[src/rtl/fifo_chain_pkg.sv]
// rtl/fifo_chain_pkg.sv - shared state encoding, default sizes and PRBS-31 taps for the FIFO chain tester
package fifo_chain_pkg;

    typedef enum logic [1:0] {
        ST_IDLE  = 2'd0,
        ST_RUN   = 2'd1,
        ST_FLUSH = 2'd2,
        ST_DONE  = 2'd3
    } state_t;

    localparam int DEF_N      = 32;
    localparam int DEF_K      = 48;
    localparam int PRBS_LEN   = 31;
    localparam int PRBS_TAP_A = 30;  // x^31 term
    localparam int PRBS_TAP_B = 27;  // x^28 term

    function automatic logic prbs_fb(input logic [PRBS_LEN-1:0] s);
        return s[PRBS_TAP_A] ^ s[PRBS_TAP_B];
    endfunction

endpackage

[src/rtl/fifo_chain_prbs.sv]
// rtl/fifo_chain_prbs.sv - parallel N-bit PRBS-31 generator with seed load and advance enable
module fifo_chain_prbs
    import fifo_chain_pkg::*;
#(
    parameter int N = DEF_N
) (
    input  logic         i_clk,
    input  logic         i_rst,
    input  logic         i_load,
    input  logic         i_adv,
    input  logic [N-1:0] i_seed,
    output logic [N-1:0] o_word
);

    logic [PRBS_LEN-1:0] r_state;
    logic [PRBS_LEN-1:0] w_next;
    logic [PRBS_LEN-1:0] w_seed;

    // An all-zero register would lock the LFSR, so a zero seed becomes 1
    assign w_seed = (i_seed[PRBS_LEN-1:0] == '0) ? PRBS_LEN'(1) : i_seed[PRBS_LEN-1:0];

    if (N > PRBS_LEN) begin : g_seed_hi
        logic w_unused_seed_hi;
        assign w_unused_seed_hi = ^i_seed[N-1:PRBS_LEN];
    end

    // The first bit shifted out lands in the word MSB
    always_comb begin
        w_next = r_state;
        o_word = '0;
        for (int i = N - 1; i >= 0; i--) begin
            o_word[i] = prbs_fb(w_next);
            w_next    = {w_next[PRBS_LEN-2:0], o_word[i]};
        end
    end

    always_ff @(posedge i_clk) begin
        if (i_rst) begin
            r_state <= PRBS_LEN'(1);
        end else if (i_load) begin
            r_state <= w_seed;
        end else if (i_adv) begin
            r_state <= w_next;
        end
    end

endmodule

[src/rtl/fifo_chain_test_ctrl.sv]
// rtl/fifo_chain_test_ctrl.sv - PRBS stream/check sequencer for the ECC FIFO chain
// Optional watchdog abort: FIFO_CHAIN_TIMEOUT_EN
module fifo_chain_test_ctrl
    import fifo_chain_pkg::*;
#(
    parameter int N       = DEF_N,
    parameter int K       = DEF_K,
    parameter int CNT_W   = 32,
    parameter int TIMEOUT = 65535
) (
    input  logic             clk_i,
    input  logic             rst_i,
    input  logic             start_i,
    input  logic             stop_i,
    input  logic [CNT_W-1:0] len_i,
    input  logic [N-1:0]     seed_i,
    input  logic [CNT_W-1:0] inj_idx_i,
    input  logic [K-1:0]     inj_sb_mask_i,
    input  logic [K-1:0]     inj_db_mask_i,
    output logic [N-1:0]     fifo_data_o,
    output logic             fifo_wr_o,
    input  logic             fifo_almst_full_i,
    input  logic [N-1:0]     fifo_data_i,
    output logic             fifo_rd_o,
    input  logic             fifo_empty_i,
    output logic [K-1:0]     injectsbiterr_o,
    output logic [K-1:0]     injectdbiterr_o,
    input  logic [K-1:0]     sbiterr_i,
    input  logic [K-1:0]     dbiterr_i,
    output logic             busy_o,
    output logic             done_o,
    output logic             timeout_o,
    output logic [CNT_W-1:0] wr_cnt_o,
    output logic [CNT_W-1:0] rd_cnt_o,
    output logic [CNT_W-1:0] mismatch_cnt_o,
    output logic [CNT_W-1:0] sbit_cnt_o,
    output logic [CNT_W-1:0] dbit_cnt_o,
    output logic [K-1:0]     sbit_stage_o,
    output logic [K-1:0]     dbit_stage_o,
    output logic [N-1:0]     first_err_data_o
);

    localparam logic [CNT_W-1:0] CNT_ONE = {{(CNT_W-1){1'b0}}, 1'b1};

    function automatic logic [CNT_W-1:0] sat_inc(input logic [CNT_W-1:0] v);
        return (&v) ? v : v + CNT_ONE;
    endfunction

    state_t           r_state;
    logic [CNT_W-1:0] r_len, r_inj_idx;
    logic [CNT_W-1:0] r_wr_cnt, r_rd_cnt, r_mis_cnt, r_sbit_cnt, r_dbit_cnt;
    logic [K-1:0]     r_sb_mask, r_db_mask, r_inj_sb, r_inj_db;
    logic [K-1:0]     r_sbit_stage, r_dbit_stage;
    logic [N-1:0]     r_fifo_data, r_first_err;
    logic             r_fifo_wr, r_rd_vld, r_timeout;

    logic             w_active, w_start, w_wr, w_rd, w_wdog_fire;
    logic [N-1:0]     w_wr_word, w_exp_word;

    assign w_active = (r_state == ST_RUN) || (r_state == ST_FLUSH);
    assign w_start  = start_i && !stop_i && ((r_state == ST_IDLE) || (r_state == ST_DONE));
    assign w_rd     = w_active && !fifo_empty_i;
    // A stop pulse suppresses the write in the same cycle so the count freezes where stop was seen
    assign w_wr     = (r_state == ST_RUN) && !stop_i && !fifo_almst_full_i
                      && (r_wr_cnt < r_len) && !w_wdog_fire;

    fifo_chain_prbs #(.N(N)) u_wr_prbs (
        .i_clk  (clk_i),
        .i_rst  (rst_i),
        .i_load (w_start),
        .i_adv  (w_wr),
        .i_seed (seed_i),
        .o_word (w_wr_word)
    );

    fifo_chain_prbs #(.N(N)) u_chk_prbs (
        .i_clk  (clk_i),
        .i_rst  (rst_i),
        .i_load (w_start),
        .i_adv  (r_rd_vld),
        .i_seed (seed_i),
        .o_word (w_exp_word)
    );

`ifdef FIFO_CHAIN_TIMEOUT_EN
    logic [CNT_W-1:0] r_wdog;

    assign w_wdog_fire = w_active && !r_rd_vld && (r_wdog >= CNT_W'(TIMEOUT - 1));

    always_ff @(posedge clk_i) begin
        if (rst_i || w_start || !w_active || r_rd_vld) begin
            r_wdog <= '0;
        end else begin
            r_wdog <= sat_inc(r_wdog);
        end
    end
`else
    logic w_unused_timeout;
    assign w_unused_timeout = (TIMEOUT == 0);
    assign w_wdog_fire      = 1'b0;
`endif

    always_ff @(posedge clk_i) begin
        if (rst_i) begin
            r_state      <= ST_IDLE;
            r_len        <= '0;
            r_inj_idx    <= '0;
            r_sb_mask    <= '0;
            r_db_mask    <= '0;
            r_wr_cnt     <= '0;
            r_rd_cnt     <= '0;
            r_mis_cnt    <= '0;
            r_sbit_cnt   <= '0;
            r_dbit_cnt   <= '0;
            r_sbit_stage <= '0;
            r_dbit_stage <= '0;
            r_first_err  <= '0;
            r_fifo_data  <= '0;
            r_fifo_wr    <= 1'b0;
            r_inj_sb     <= '0;
            r_inj_db     <= '0;
            r_rd_vld     <= 1'b0;
            r_timeout    <= 1'b0;
        end else begin
            r_fifo_wr <= w_wr;
            r_rd_vld  <= w_rd;
            r_inj_sb  <= '0;
            r_inj_db  <= '0;
            if (w_wr) begin
                r_fifo_data <= w_wr_word;
                if (r_wr_cnt == r_inj_idx) begin
                    r_inj_sb <= r_sb_mask;
                    r_inj_db <= r_db_mask;
                end
            end

            if (w_start) begin
                r_state      <= ST_RUN;
                r_len        <= len_i;
                r_inj_idx    <= inj_idx_i;
                r_sb_mask    <= inj_sb_mask_i;
                r_db_mask    <= inj_db_mask_i;
                r_wr_cnt     <= '0;
                r_rd_cnt     <= '0;
                r_mis_cnt    <= '0;
                r_sbit_cnt   <= '0;
                r_dbit_cnt   <= '0;
                r_sbit_stage <= '0;
                r_dbit_stage <= '0;
                r_first_err  <= '0;
                r_timeout    <= 1'b0;
            end else begin
                if (w_wr) begin
                    r_wr_cnt <= sat_inc(r_wr_cnt);
                end
                if (r_rd_vld) begin
                    r_rd_cnt <= sat_inc(r_rd_cnt);
                    if (fifo_data_i != w_exp_word) begin
                        r_mis_cnt <= sat_inc(r_mis_cnt);
                        if (r_mis_cnt == '0) begin
                            r_first_err <= fifo_data_i;
                        end
                    end
                end
                if (w_active) begin
                    if (|sbiterr_i) r_sbit_cnt <= sat_inc(r_sbit_cnt);
                    if (|dbiterr_i) r_dbit_cnt <= sat_inc(r_dbit_cnt);
                    r_sbit_stage <= r_sbit_stage | sbiterr_i;
                    r_dbit_stage <= r_dbit_stage | dbiterr_i;
                end

                case (r_state)
                    ST_RUN: begin
                        if (stop_i || (r_wr_cnt == r_len)) r_state <= ST_FLUSH;
                    end
                    ST_FLUSH: begin
                        if ((r_rd_cnt == r_wr_cnt) && !r_rd_vld && !w_rd) r_state <= ST_DONE;
                    end
                    default: ;
                endcase

                if (w_wdog_fire) begin
                    r_state   <= ST_DONE;
                    r_timeout <= 1'b1;
                end
            end
        end
    end

    assign fifo_data_o      = r_fifo_data;
    assign fifo_wr_o        = r_fifo_wr;
    assign fifo_rd_o        = w_rd;
    assign injectsbiterr_o  = r_inj_sb;
    assign injectdbiterr_o  = r_inj_db;
    assign busy_o           = w_active;
    assign done_o           = (r_state == ST_DONE);
    assign timeout_o        = r_timeout;
    assign wr_cnt_o         = r_wr_cnt;
    assign rd_cnt_o         = r_rd_cnt;
    assign mismatch_cnt_o   = r_mis_cnt;
    assign sbit_cnt_o       = r_sbit_cnt;
    assign dbit_cnt_o       = r_dbit_cnt;
    assign sbit_stage_o     = r_sbit_stage;
    assign dbit_stage_o     = r_dbit_stage;
    assign first_err_data_o = r_first_err;

endmodule

[config.mk]
export PLATFORM = asap7
export DESIGN_NAME = fifo_chain_test_ctrl
export DESIGN_NICKNAME = d
export VERILOG_FILES = /design/src/rtl/fifo_chain_pkg.sv /design/src/rtl/fifo_chain_prbs.sv /design/src/rtl/fifo_chain_test_ctrl.sv
export SDC_FILE = /design/constraint.sdc
export NUM_CORES = 1
export LEC_CHECK = 0
export BUFFER_PORTS_ARGS = -buffer_cell BUFx2_ASAP7_75t_R
export CELL_PAD_IN_SITES_DETAIL_PLACEMENT = 2
export CELL_PAD_IN_SITES_GLOBAL_PLACEMENT = 2
export CORE_UTILIZATION = 32
export CORNER = BC
export CTS_CLUSTER_DIAMETER = 10
export DETAILED_ROUTE_END_ITERATION = 12
export MAX_ROUTING_LAYER = M5
export PLACE_DENSITY = 0.75
export SLEW_MARGIN = 20
export SYNTH_ARGS = -nofsm -noshare
export SYNTH_HDL_FRONTEND = slang
export SYNTH_SLANG_ARGS = --single-unit
[constraint.sdc]
# times in ps, capacitances in fF
create_clock -name clk_i -period 315 [get_ports clk_i]
set_input_delay 78.75 -clock clk_i [delete_from_list [all_inputs] [get_ports clk_i]]
set_output_delay 78.75 -clock clk_i [all_outputs]
set_load 3 [all_outputs]
Yosys cells after proc, flatten, opt, wreduce, memory -nomap -nowiden:

Index checks and enable logic that the tools add are counted.

* bits in registers: 642
* bits in latches: 0
* memory bits (writable): 0
* bits in read-only memories: 0
* output and inout bits: 421
* logic and storage cells: 156
* memories kept: 0

* $add $sub $neg: 5
* $mul: 0
* divide/modulo/power cells: 0
* $lt $le $gt $ge: 1
* equality and inequality tests: 9
* shift-type cells: 0
* muxes and demuxes: 9
* bitwise logic cells: 73
* reductions and logical operators: 38

Operators with widths (number)
* $add A32 B1 Y32 const B: 5
* $reduce_and A32 Y1: 5
* $mux W31: 5
* $eq A32 B32 Y1: 3
* $or A48 B48 Y48: 2
* $reduce_or A48 Y1: 2
* $xor A1 B1 Y1: 64
* $logic_not A32 Y1: 1
* $lt A32 B32 Y1: 1
* $ne A32 B32 Y1: 1
* $logic_not A31 Y1: 1
* $reduce_and A3 Y1: 5
* $logic_and A1 B1 Y1: 8
* $not A1 Y1: 7
* $ne A3 B1 Y1 const B: 2
* $logic_not A1 Y1: 5
* $eq A2 B2 Y1 const B: 2
* $mux W2: 2
* $pmux W2 S2: 1
* $reduce_and A2 Y1: 2
* $reduce_bool A2 Y1: 2
* $logic_or A1 B1 Y1: 3
* $reduce_bool A3 Y1: 1
* $reduce_or A3 Y1: 1
* other kinds (4): 4

Longest topological paths before layout:

Gate-level depths: netlist of run 1.

* word-level depth: 8
* gate-level depth with buffers: 13
* mapped depth without buffers: 8

Cells and area by module:

Synthesis of run 1 repeated with hierarchy kept, for this count alone.

* cells, all modules: 3319
* area total of the unflattened synthesis: 427.281 µm²

Modules (own cells, without submodules)
* fifo_chain_test_ctrl: times used 1, cells an instance 2833, area each 367.241 µm², sequential area each 169.128 µm²
* fifo_chain_prbs: times used 2, cells an instance 243, area each 30.020 µm², sequential area each 9.040 µm²

Worst setup path after synthesis of run 1:

OpenSTA, ideal clock, no wires.

* path type: reg-to-reg
* start point: register r_wr_cnt[2] (netlist: wr_cnt_o[2])
* end point: register r_wr_cnt[31] (netlist: wr_cnt_o[31])
* arrival time: 321.8 ps
* required time: 300.9 ps
* slack: -20.9 ps
* cell stages (with the launch flop): 11
* period minus slack after synthesis: 335.9 ps
* cell sequence: DFFHQNx1 BUFx6f OR4x2 OR4x2 OR3x2 OR5x1 OR4x1 BUFx6f OR5x1 OR3x1 AOI21x1

* cells in the longest elaborated chain, start to end: 3
* elaborated cells between the ends (all ways): 6

Ends and longest elaborated chain
* from (decl): line fifo_chain_test_ctrl.sv:51 `logic [CNT_W-1:0] r_wr_cnt, r_rd_cnt, r_mis_cnt, r_sbit_cnt, r_dbit_cnt;`
* from (signal assigned): line fifo_chain_test_ctrl.sv:154 `r_wr_cnt <= sat_inc(r_wr_cnt);`
* $lt A32 B32 Y1 / $reduce_and A32 Y1 (equally long branches): line fifo_chain_test_ctrl.sv:65, fifo_chain_test_ctrl.sv:46
* $logic_and A1 B1 Y1 / $not A1 Y1 (equally long branches)
* $reduce_and A2 Y1 (no line)

Parallel ways exist; a longest one is shown, timed or not.
A chain may end at the register's enable or synchronous reset.

Worst setup path after layout of run 1:

* start point: register r_wr_cnt[3] (netlist: wr_cnt_o[3])
* end point: register r_wr_cnt[30] (netlist: wr_cnt_o[30])

Same word-level chain as after synthesis.

==> results of run 1 <==
## power groups by stage
stage                     clock network (mW)  registers (mW)  logic [mW]
after floorplan                            0            3.54       0.984
after global placement                     0            3.55        1.28
after detailed placement                   0            3.56        1.29
after CTS                               2.90            3.46        1.30
after global routing                    2.99            3.46        1.36
final                                   2.87            3.45        1.30
## path summary, 6_finish.rpt
path	to	cells past startpoint	startpoint
worst max-delay path	wr_cnt_o[30]	8	wr_cnt_o[3]
worst min-delay path	r_inj_idx[22]	2	inj_idx_i[22]
worst max register to register	wr_cnt_o[30]	8	wr_cnt_o[3]
worst min register to register	injectsbiterr_o[12]	1	r_sb_mask[12]
## routing by layer
metal,vias up,routed length [um]
M4,526,1180
M6,0,0
M2,17441,5030
M7,-,0
M3,1569,6150
M5,0,658
M1,11906,-
## final cells by class
class                      count  area share, %
clock buffer                  56           3.01
clock inverter                26           1.34
inverter                     449           3.92
multi-input combinational   1805           38.3
sequential                   642           37.2
tap                          333           1.93
tie                            1        0.00870
timing repair buffer         922           14.3
## synth_stat cells, types with 6 or more instances
library cell | count | area, sq um
XOR2x2 | 119 | 19.1
OAI21x1 | 61 | 7.12
AOI21x1 | 72 | 8.40
AND5x1 | 7 | 0.816
BUFx4f | 10 | 1.17
DFFHQNx1 | 642 | 187
AO221x1 | 13 | 1.90
AND2x2 | 65 | 5.69
AND4x1 | 14 | 1.43
NOR2x1 | 116 | 10.1
BUFx2 | 187 | 13.6
AND3x1 | 175 | 15.3
OR3x1 | 95 | 8.31
OR5x1 | 34 | 3.97
AO22x1 | 21 | 2.76
OAI22x1 | 6 | 0.875
XNOR2x2 | 60 | 9.62
OR2x2 | 86 | 7.52
OA211x2 | 307 | 35.8
OR4x1 | 78 | 7.96
INVx1 | 449 | 19.6
AO21x1 | 158 | 13.8
NAND2x1 | 227 | 19.9
BUFx3 | 7 | 0.612
OA21x2 | 43 | 4.39
## flip-flops by register name, indices dropped and copies added, names as in the netlist, 31 cells and up
name and flops:
dbit_stage_o 48, injectdbiterr_o 48, injectsbiterr_o 48, r_db_mask 48, r_sb_mask 48, sbit_stage_o 48, dbit_cnt_o 32, fifo_data_o 32
first_err_data_o 32, mismatch_cnt_o 32, r_inj_idx 32, r_len 32, rd_cnt_o 32, sbit_cnt_o 32, wr_cnt_o 32, u_chk_prbs.r_state 31
u_wr_prbs.r_state 31
## repair_timing
action	4_1_cts	5_1_grt
setup buffers	5	5
resized for setup	4	13
setup endpoints to repair	4	49
gates cloned	0	2
hold buffers	0	0
pin swaps	1	11
## cell families after synthesis
family                   share of synthesized area (%)
AO/OA/AOI/OAI                                     19.0
XOR/XNOR                                          6.92
adder cells (fa/ha/maj)                         0.0632
buffers and inverters                             8.62
flip-flops                                        45.1
other                                           0.0105
AND/OR/NAND/NOR                                   20.3
## worst reg2reg max path, stage delays in order (launching register included)
cell      delay, ps
DFFHQNx1         44
OR4x2            36
OR4x2            33
OR3x2            31
OR5x1            37
OR4x2            40
OR5x1            39
OR3x1            27
AND3x2           15
## metrics by stage
| stage | worst slack, ps | cell area [sq um] |
|---|---|---|
| floorplan | -4.24 | 416 |
| global placement | -2.93 | 479 |
| detailed placement | -3.13 | 479 |
| CTS | 0.136 | 502 |
| global route | -4.61 | 503 |
| finish | 2.04 | 503 |
==> impl_results.md, run 1 <==
- CTS Root Buffer Type: BUFx8
- GRT Overall Usage: 13.5%
- Crit path largest cell delay: 44 ps
- Vias in the first global route: 30.3k
- Clock power share: 37.6%
- NumNets Final: 4191
- RSZ-0062 raised after global routing: true
- CTS tree: built
- Worst Path Arrival: 382 ps
- Diodes inserted: 0
- Layout cell share with drive strength beyond 1: 44.2%
- Die Y: 38.0 um
- Dpl hpwl: 10.2 mm
- First-pass GRT wire length: 18.5 mm
- M4 GRT Util: 3.82%
- Cell Count Post-Placement: 4140
- Cell Count, Final, Fillers Out: 4234
- RD Place Congestion: 0.660
- Final Hold Viols: 0
- TritonCTS Buffers: 44
- Routed WL: 13.0 mm
- Final min period: 313 ps
- GR Overflow Total: 0
- Period utilization: 99.4%
- F_max: 3200 MHz
- Max-cap violations: 0
- 1st-pass router iterations: 4
- Async set or reset register ratio after synthesis: 0%
- Commonest non-fill, non-tap cells in the layout: BUFx2, DFFHQNx1, INVx1
- Syn Nets: 3432
- Comb pwr share: 17.1%
- Critical path's slowest cell: DFFHQNx1
- Sw Pwr: 2.15 mW
- M2 Track Usage GR: 22.6%
- Row count: 133
- Most crowded layer after global routing: M2
- Via-to-Cell Ratio: 7.43
- Run status: finished clean
- Slew margin rel.: 48.7%
- Critical path class: reg2reg
- Final Power: 7.62 mW
- Flop-to-flop setup slack: 2 ps
- Reg area: 187 sq um
- Footprint of the multi-input gates: 192 sq um
- CP bufs+invs: 0
- Syn Area/Cell: 0.134 sq um
- Warnings, synthesis: 1
- Post-detailed-route wirelength per cell: 3.08 um
- #FFs+latches synth: 642
- Clock sinks: 642
- M3 Use GR: 21.3%
- Fill count: 7615
- Nature of the critical path endpoint: register
- Area Growth Syn to Fin: 21.2%
- Syn Inst Count: 3106
- Top delay family on crit path: simple AND/OR/NAND/NOR gates
- Remaining antenna violation count: 0
- Clock Pin Slew Worst Setup and Hold Paths: 22 ps
- Buffers added on ports: 744
- Syn Std Cell Area: 415 sq um
- Largest net degree at the start of global routing: 76
- Slew @ Worst Pin: 164 ps
- Worst Hold Class: in2reg
- Clock latency on the worst-skew pair: 84 ps
- Clock Tree Buf Depth: 3
- Clk_skew: 12.5 ps
- Peak VDD IR: 6.26 mV
- Cell variety after synth: 44
- Crit-path cells: OR4x2 > OR4x2 > OR3x2 > OR5x1 > OR4x2 > OR5x1 > OR3x1 > AND3x2
- DRC errors left: 0
- PD cells: 15200 mW/mm^2
- Util after Layout: 38.9%
- I/O pins: 747
- Worst path most repeated cell: OR4x2
- Fin Hold WS: 13.0 ps
- Die W: 38.0 um
- Leakage: 343 nW
- Most common cell after layout, fill and taps aside: BUFx2
- Critical Path RT: 384 ps
- Startpoint Class: register
- Flop pwr share: 45.3%
- Pint: 5.47 mW
- Core area: 0.00129 sq mm
- Max Fanout on Critical Path: 6
- Final setup viols: 0
- Die area: 0.00145 sq mm
- Switching Share: 28.2%
- First DRT Iteration DRCs: 674
- Commonest register cell after synthesis: DFFHQNx1
- Sequential element share of the synthesized area: 45.1%
- H-tree Lvls: 2
- Total number of vias: 31.4k
- Sum of negative setup slack: 0 ps
- Initial core utilization: 32.1%
- Slew Viols, Final: 0
Note: power is estimated with default switching activity, not from simulation.
==> inputs of run 2 (changes only) <==
- PLACE_DENSITY: 0.75 -> 0.82
==> run 2 against run 1 <==
The run now ends with negative setup slack unresolved; fmax shrank 1.8%; via count grew 0.24%; count of clock-buffer cells in the layout shrank 1; final area shrank 0.26%; clock skew shrank 1.9 ps; global-route usage is essentially flat; setup slack lost 5.8 ps; combinational power is essentially flat; routed wire length shrank 0.38%; sequential share of layout area grew 0.094 points; highest routed layer unchanged.
==> impl_results.md, run 2 (synthesis results as in run 1) <==
- Run status: finished with violations
- Failing checks: negative setup slack
- Pint: 5.42 mW (-0.93%)
- GRT Overall Usage: 13.5% (-0.049 points)
- Startpoint Class: register
- Row count: 133 (unchanged)
- Routed WL: 13.0 mm (-0.38%)
- Clk_skew: 10.6 ps (-1.89 ps)
- I/O pins: 747 (unchanged)
- Flop pwr share: 46.3% (+1.0 points)
- Die area: 0.00145 sq mm (unchanged)
- Buffers added on ports: 744 (unchanged)
- Max-cap violations: 0 (unchanged)
- Final setup viols: 10 (+10)
- Worst Hold Depth: 2 (unchanged)
- Slew Viols, Final: 0 (unchanged)
- Cell Count, Final, Fillers Out: 4223 (-0.26%)
- Die Y: 38.0 um (unchanged)
- CTS Hold Bufs: 0 (unchanged)
- Final Power: 7.46 mW (-2.2%)
- Slew @ Worst Pin: 217 ps (+52.3 ps)
- Dpl hpwl: 10.3 mm (+0.77%)
- Die W: 38.0 um (unchanged)
- Wire length on M2: 4.93 mm (-2.0%)
- RSZ-0062 raised after global routing: true
- Slew margin rel.: 32.3% (-16 points)
- TritonCTS Buffers: 41 (-6.8%)
- Crit. Startpoint: wr_cnt_o[6]
- Crit-path cells: XNOR2x2 > OA211x2 > OA211x2 > AO221x1 > AO21x2 > AO21x2 > OR5x2 > BUFx12f > BUFx12f > NOR2x1
- FF-to-FF path depth: 10 (+2)
- Vias in the first global route: 30.4k (+0.45%)
- First-pass GRT wire length: 18.5 mm (about the same)
- RD Place Congestion: 0.664 (+0.58%)
- Reg-to-Reg End: injectsbiterr_o[26]
- Area Growth Syn to Fin: 20.9%
- Post-detailed-route wirelength per cell: 3.07 um (-0.12%)
- Diodes inserted: 0 (unchanged)
- Commonest non-fill, non-tap cells in the layout: BUFx2, DFFHQNx1, INVx1
- Period utilization: 101% (+1.8 points)
- Initial core utilization: 32.1% (unchanged)
- Critical Path RT: 378 ps (-6 ps)
- Via-to-Cell Ratio: 7.46 (+0.50%)
- Wire length on M4: 1.31 mm (+11%)
- Clock sinks: 642 (unchanged)
- Final min period: 319 ps (+5.78 ps)
- Reg2Reg Launch Point: wr_cnt_o[6]
- CTS Root Buffer Type: BUFx8
- Max Fanout on Critical Path: 6 (unchanged)
- Worst Hold Launch: inj_sb_mask_i[38]
- GR Overflow Total: 0 (unchanged)
- CTS tree: built
- Layout cell share with drive strength beyond 1: 44.1% (-0.13 points)
- F_max: 3140 MHz (-1.8%)
- Nature of the critical path endpoint: register
- Largest net degree at the start of global routing: 82 (+7.9%)
- Critical path's slowest cell: DFFHQNx1
- Clock Tree Buf Depth: 3 (unchanged)
- Switching Share: 27.3% (-0.91 points)
- H-tree Lvls: 2 (unchanged)
- Clock power share: 36.2% (-1.4 points)
- Cell Count Post-Placement: 4136 (-0.097%)
- Clock Pin Slew Worst Setup and Hold Paths: 16 ps (-7 ps)
- Crit path largest cell delay: 44 ps (about the same)
- Sw Pwr: 2.04 mW (-5.3%)
- Worst Slack Setup Final: -3.74 ps (-5.78 ps)
- Total number of vias: 31.5k (+0.24%)
- Fill count: 7595 (-0.26%)
- Crit path depth: 10 (+2)
- Top delay family on crit path: compound AO/OA/AOI/OAI gates
- Comb pwr share: 17.4% (+0.3 points)
- Remaining antenna violation count: 0 (unchanged)
- Most common cell after layout, fill and taps aside: BUFx2
- First DRT Iteration DRCs: 701 (+4.0%)
- Worst Hold End: r_sb_mask[38]
- Clock latency on the worst-skew pair: 82 ps (-2 ps)
- CP bufs+invs: 2 (+2)
- Worst Path Arrival: 382 ps (about the same)
- Flop-to-flop setup slack: -4 ps (-6 ps)
- Final Hold Viols: 0 (unchanged)
- 1st-pass router iterations: 4 (unchanged)
- Peak VDD IR: 4.79 mV (-23%)
- NumNets Final: 4186 (-0.12%)
- DRC errors left: 0 (unchanged)
- Worst Hold Class: in2reg
- Critical path class: reg2reg
- Fin Hold WS: 16.1 ps (+3.11 ps)
- Routed length on M3: 6.13 mm (-0.37%)
- PD cells: 14900 mW/mm^2 (-1.9%)
- Core area: 0.00129 sq mm (unchanged)
- Leakage: 343 nW (about the same)
## run 2: cell types whose count changed in the layout (fill, tap and decap cells not counted), sizes merged
cell | before | now
BUF | 978 | 975
CKINVDC | 15 | 11
INV | 460 | 456
## run 2: stage by stage
step           util [%]  area, sq um  TNS, ps  setup slack (ps)
4_1_cts            38.7          500        0             0.851
3_5_place_dp       37.2          480     -143             -5.42
3_3_place_gp       37.2          480     -114             -4.26
2_1_floorplan         -          416    -8.13             -4.24
5_1_grt            38.8          502     -201             -11.6
6_report           38.8          502    -13.2             -3.74
## run 2: metal layers
metal | track usage [%] | part of all wire, %
M2 | 22.7 | 38
M3 | 20.9 | 47
M4 | 4.22 | 10
M5 | 2.67 | 4.7
M6 | - | 0
M7 | - | 0
## run 2: power by group through the flow
stage	registers (mW)	clock network, mW	logic [mW]
2_1_floorplan	3.54	0	0.984
3_3_place_gp	3.55	0	1.28
3_5_place_dp	3.56	0	1.29
4_1_cts	3.46	2.73	1.30
5_1_grt	3.46	2.82	1.35
6_report	3.46	2.70	1.30
## run 2: cell type report
class,count,area (sq um),share of cell area (%)
Clock buffer,55,14.9,2.98
Inverter,449,19.7,3.93
Multi-Input combinational cell,1805,192,38.4
Tap cell,333,9.71,1.94
Timing Repair Buffer,920,72.8,14.5
Tie cell,1,0.0437,0.00872
Clock inverter,18,4.77,0.950
Sequential cell,642,187,37.3
## run 2: timing repair
item	in CTS	in global routing
gates resized for setup	1	14
pin swaps	1	3
endpoints found under the setup margin	3	42
setup buffers	2	10
cloned	0	2
## run 2: how the worst max path moves through the flow
stage | endpoint | slack [ps]
floorplan | wr_cnt_o[31] | -4
global placement | injectsbiterr_o[15] | -4
detailed placement | injectsbiterr_o[16] | -5
CTS | injectsbiterr_o[26] | 0.9
global route | injectsbiterr_o[26] | -12
finish | injectsbiterr_o[26] | -4
==> inputs of run 3 (changes only) <==
- PLACE_DENSITY: 0.82 -> 0.83
- REMOVE_ABC_BUFFERS: not set -> 1
- SYNTH_HIERARCHICAL: not set -> 1
- SYNTH_MINIMUM_KEEP_SIZE: not set -> 0
==> run 3 against run 2 <==
The flow still finishes with violations (negative setup slack); core utilization grew 0.42 points; die area grew 2.8%; critical path depth increased by 1; non-clock buffer count grew 59; cell count is 6.4% higher; sequential power fell by 2%; count of clock-buffer cells in the layout increased by 1; synthesized cell count increased by 6.9%; global-route usage rose by 0.89 points; fmax down 2.6%; largest cell class unchanged; highest routed layer unchanged.
==> impl_results.md, run 3 <==
- Run status: finished with violations
- Failing checks: negative setup slack
- Buffers added on ports: 744 (unchanged)
- GRT Overall Usage: 14.4% (+0.89 points)
- 1st-pass router iterations: 4 (unchanged)
- Wire length on M4: 1.52 mm (+16%)
- Final setup viols: 30 (+20)
- Period utilization: 104% (+2.7 points)
- Dpl hpwl: 11.2 mm (+9.1%)
- Synth area leader: DFFHQNx1
- Clock Tree Buf Depth: 3 (unchanged)
- Commonest register cell after synthesis: DFFHQNx1
- Fin Hold WS: 18.0 ps (+1.88 ps)
- Cell Count, Final, Fillers Out: 4494 (+6.4%)
- Fill count: 7918 (+4.3%)
- Clock Pin Slew Worst Setup and Hold Paths: 16 ps (about the same)
- Diodes inserted: 0 (unchanged)
- Routed length on M3: 6.57 mm (+7.1%)
- TritonCTS Buffers: 43 (+4.9%)
- DRC errors left: 0 (unchanged)
- Remaining antenna violation count: 0 (unchanged)
- Initial core utilization: 32.1% (about the same)
- Area contributors post-synth: DFFHQNx1, OA211x2, INVx1
- Clock sinks: 642 (unchanged)
- Leakage: 367 nW (+7.1%)
- Area Growth Syn to Fin: 22.3%
- I/O pins: 747 (unchanged)
- Sequential element share of the synthesized area: 43.8% (-1.3 points)
- Cell Count Post-Placement: 4389 (+6.1%)
- CTS tree: built
- Critical Path RT: 383 ps (+4 ps)
- Clock latency on the worst-skew pair: 81 ps (about the same)
- Syn Std Cell Area: 427 sq um (+2.9%)
- Layout cell share with drive strength beyond 1: 46.3% (+2.2 points)
- Largest net degree at the start of global routing: 89 (+8.5%)
- Yosys top cell area share: 43.8% (-1.3 points)
- Wire length on M2: 5.44 mm (+10%)
- CTS Hold Bufs: 0 (unchanged)
- Final min period: 327 ps (+8.42 ps)
- Async set or reset register ratio after synthesis: 0% (unchanged)
- Routed WL: 14.3 mm (+10%)
- CTS Root Buffer Type: BUFx8
- Post-detailed-route wirelength per cell: 3.19 um (+3.8%)
- Max Fanout on Critical Path: 8 (+2)
- Warnings, synthesis: 34 (+33)
- Via-to-Cell Ratio: 7.45 (-0.22%)
- Most common cell after layout, fill and taps aside: BUFx2
- Commonest non-fill, non-tap cells in the layout: BUFx2, DFFHQNx1, INVx1
- #FFs+latches synth: 642 (unchanged)
- Startpoint Class: register
- NumNets Final: 4453 (+6.4%)
- Slew Viols, Final: 0 (unchanged)
- Setup WS pre-CTS: -19.2 ps (-13.8 ps)
- RSZ-0062 raised after global routing: true
- RD Place Congestion: 0.661 (-0.53%)
- Top cells by count, synth: DFFHQNx1, INVx1, AND3x1
- FF-to-FF path depth: 11 (+1)
- Die Y: 38.5 um (+1.4%)
- Worst Slack Setup Final: -12.2 ps (-8.42 ps)
- Die area: 0.00149 sq mm (+2.8%)
- Syn Area/Cell: 0.129 sq um (-3.7%)
- First DRT Iteration DRCs: 653 (-6.8%)
- Reg2Reg Launch Point: u_chk_prbs/r_state[25]
- Critical path class: reg2reg
- Vias in the first global route: 31.9k (+4.9%)
- Most common cell in the netlist: DFFHQNx1
- Slew margin rel.: 56.2% (+24 points)
- GR Overflow Total: 0 (unchanged)
- Syn Inst Count: 3319 (+6.9%)
- Max-cap violations: 0 (unchanged)
- Core area: 0.00133 sq mm (+3.0%)
- Clk_skew: 12.1 ps (+1.52 ps)
- Worst setup path end: mismatch_cnt_o[12]
- Worst Hold Class: in2reg
- H-tree Lvls: 2 (unchanged)
- F_max: 3060 MHz (-2.6%)
- Uppermost layer routed: M5
- PD cells: 14400 mW/mm^2 (-3.2%)
- Worst Path Arrival: 395 ps (+13 ps)
- First-pass GRT wire length: 20.0 mm (+8.6%)
- Final Hold Viols: 0 (unchanged)
- Peak VDD IR: 6.05 mV (+26%)
- Cell variety after synth: 45 (+2.3%)
- Row count: 135 (+1.5%)
- Nature of the critical path endpoint: register
- Total number of vias: 33.5k (+6.2%)
- Slew @ Worst Pin: 140 ps (-76.4 ps)
- Reg-to-Reg End: mismatch_cnt_o[12]
- Flop-to-flop setup slack: -12 ps (-8 ps)
- Die W: 38.5 um (+1.4%)
- Crit. Startpoint: u_chk_prbs/r_state[25]
-- run 3: cell types whose count changed after synthesis, moves of 61 or more --
cell	change
AND3x1	+94
INVx1	+106
OA211x2	-67
AND2x2	+97
AO21x1	+61
NAND2x1	-102
-- run 3: metrics by stage --
step	power [mW]	setup TNS (ps)	cell area (sq um)	util [%]
2_1_floorplan	4.56	-562948	411	-
3_3_place_gp	4.76	-412	495	37.2
5_1_grt	7.69	-381	522	39.3
3_5_place_dp	4.77	-683	495	37.2
6_report	7.52	-149	522	39.3
4_1_cts	7.52	-84.0	517	38.9
-- run 3: worst min path at each step --
stage	from	to	slack, ps	cells past startpoint
3_5_place_dp	sbit_cnt_o[31]	sbit_cnt_o[31]	39	1
2_1_floorplan	sbit_cnt_o[31]	sbit_cnt_o[31]	37	1
6_report	fifo_data_i[3]	first_err_data_o[3]	18	2
3_3_place_gp	dbit_cnt_o[6]	dbit_cnt_o[6]	39	1
4_1_cts	fifo_data_i[22]	first_err_data_o[22]	5	2
5_1_grt	inj_idx_i[11]	r_inj_idx[11]	9	2
-- run 3: what timing repair did --
item	4_1_cts	5_1_grt
setup buffers	6	12
resized for setup	14	58
pin swaps	12	57
gates cloned	1	12
hold endpoints to repair	0	0
endpoints found under the setup margin	77	158
-- run 3: cell families (layout without fill, tap and decap cells) --
kind of cell,count (synthesis),in the layout,share of synthesized area [%]
AO/OA/AOI/OAI,669,669,17.0
flip-flops,642,642,43.8
other,1,1,0.0102
XOR/XNOR,197,197,7.41
AND/OR/NAND/NOR,1033,1033,22.1
adder cells (fa/ha/maj),4,4,0.123
buffers and inverters,773,1610,9.53
-- run 3: worst max-delay path, cell delays in order, from the launching register on --
cell and delay, ps:
DFFHQNx1 42, XOR2x2 31, XNOR2x1 21, XNOR2x2 25
AND4x1 24, AND5x1 28, AND4x2 35, OR3x1 24
BUFx6f 18, OR5x1 21, XNOR2x2 23, AND2x2 14
-- run 3: final cells by class --
cell class	instances	area [sq um]	share of cell area [%]
flip-flops and latches	642	187	35.8
tie cells	1	0.0437	0.00837
inverters	557	24.6	4.70
clock buffers	56	15.8	3.02
clock inverters	18	4.97	0.952
repair buffers	979	79.4	15.2
multi-input cells	1903	201	38.4
well taps	338	9.86	1.89
-- run 3: routing by layer --
metal	up-vias	track usage, %
M6	0	-
M4	543	4.46
M1	12540	-
M5	0	3.52
M2	18543	24.1
M3	1842	21.9
M7	-	-
-- run 3: power by group --
| group | internal, mW | switching (mW) |
|---|---|---|
| Clock | 1.48 | 1.31 |
| Combinational | 0.687 | 0.632 |
| Sequential | 3.31 | 0.0909 |
| Total | 5.48 | 2.04 |
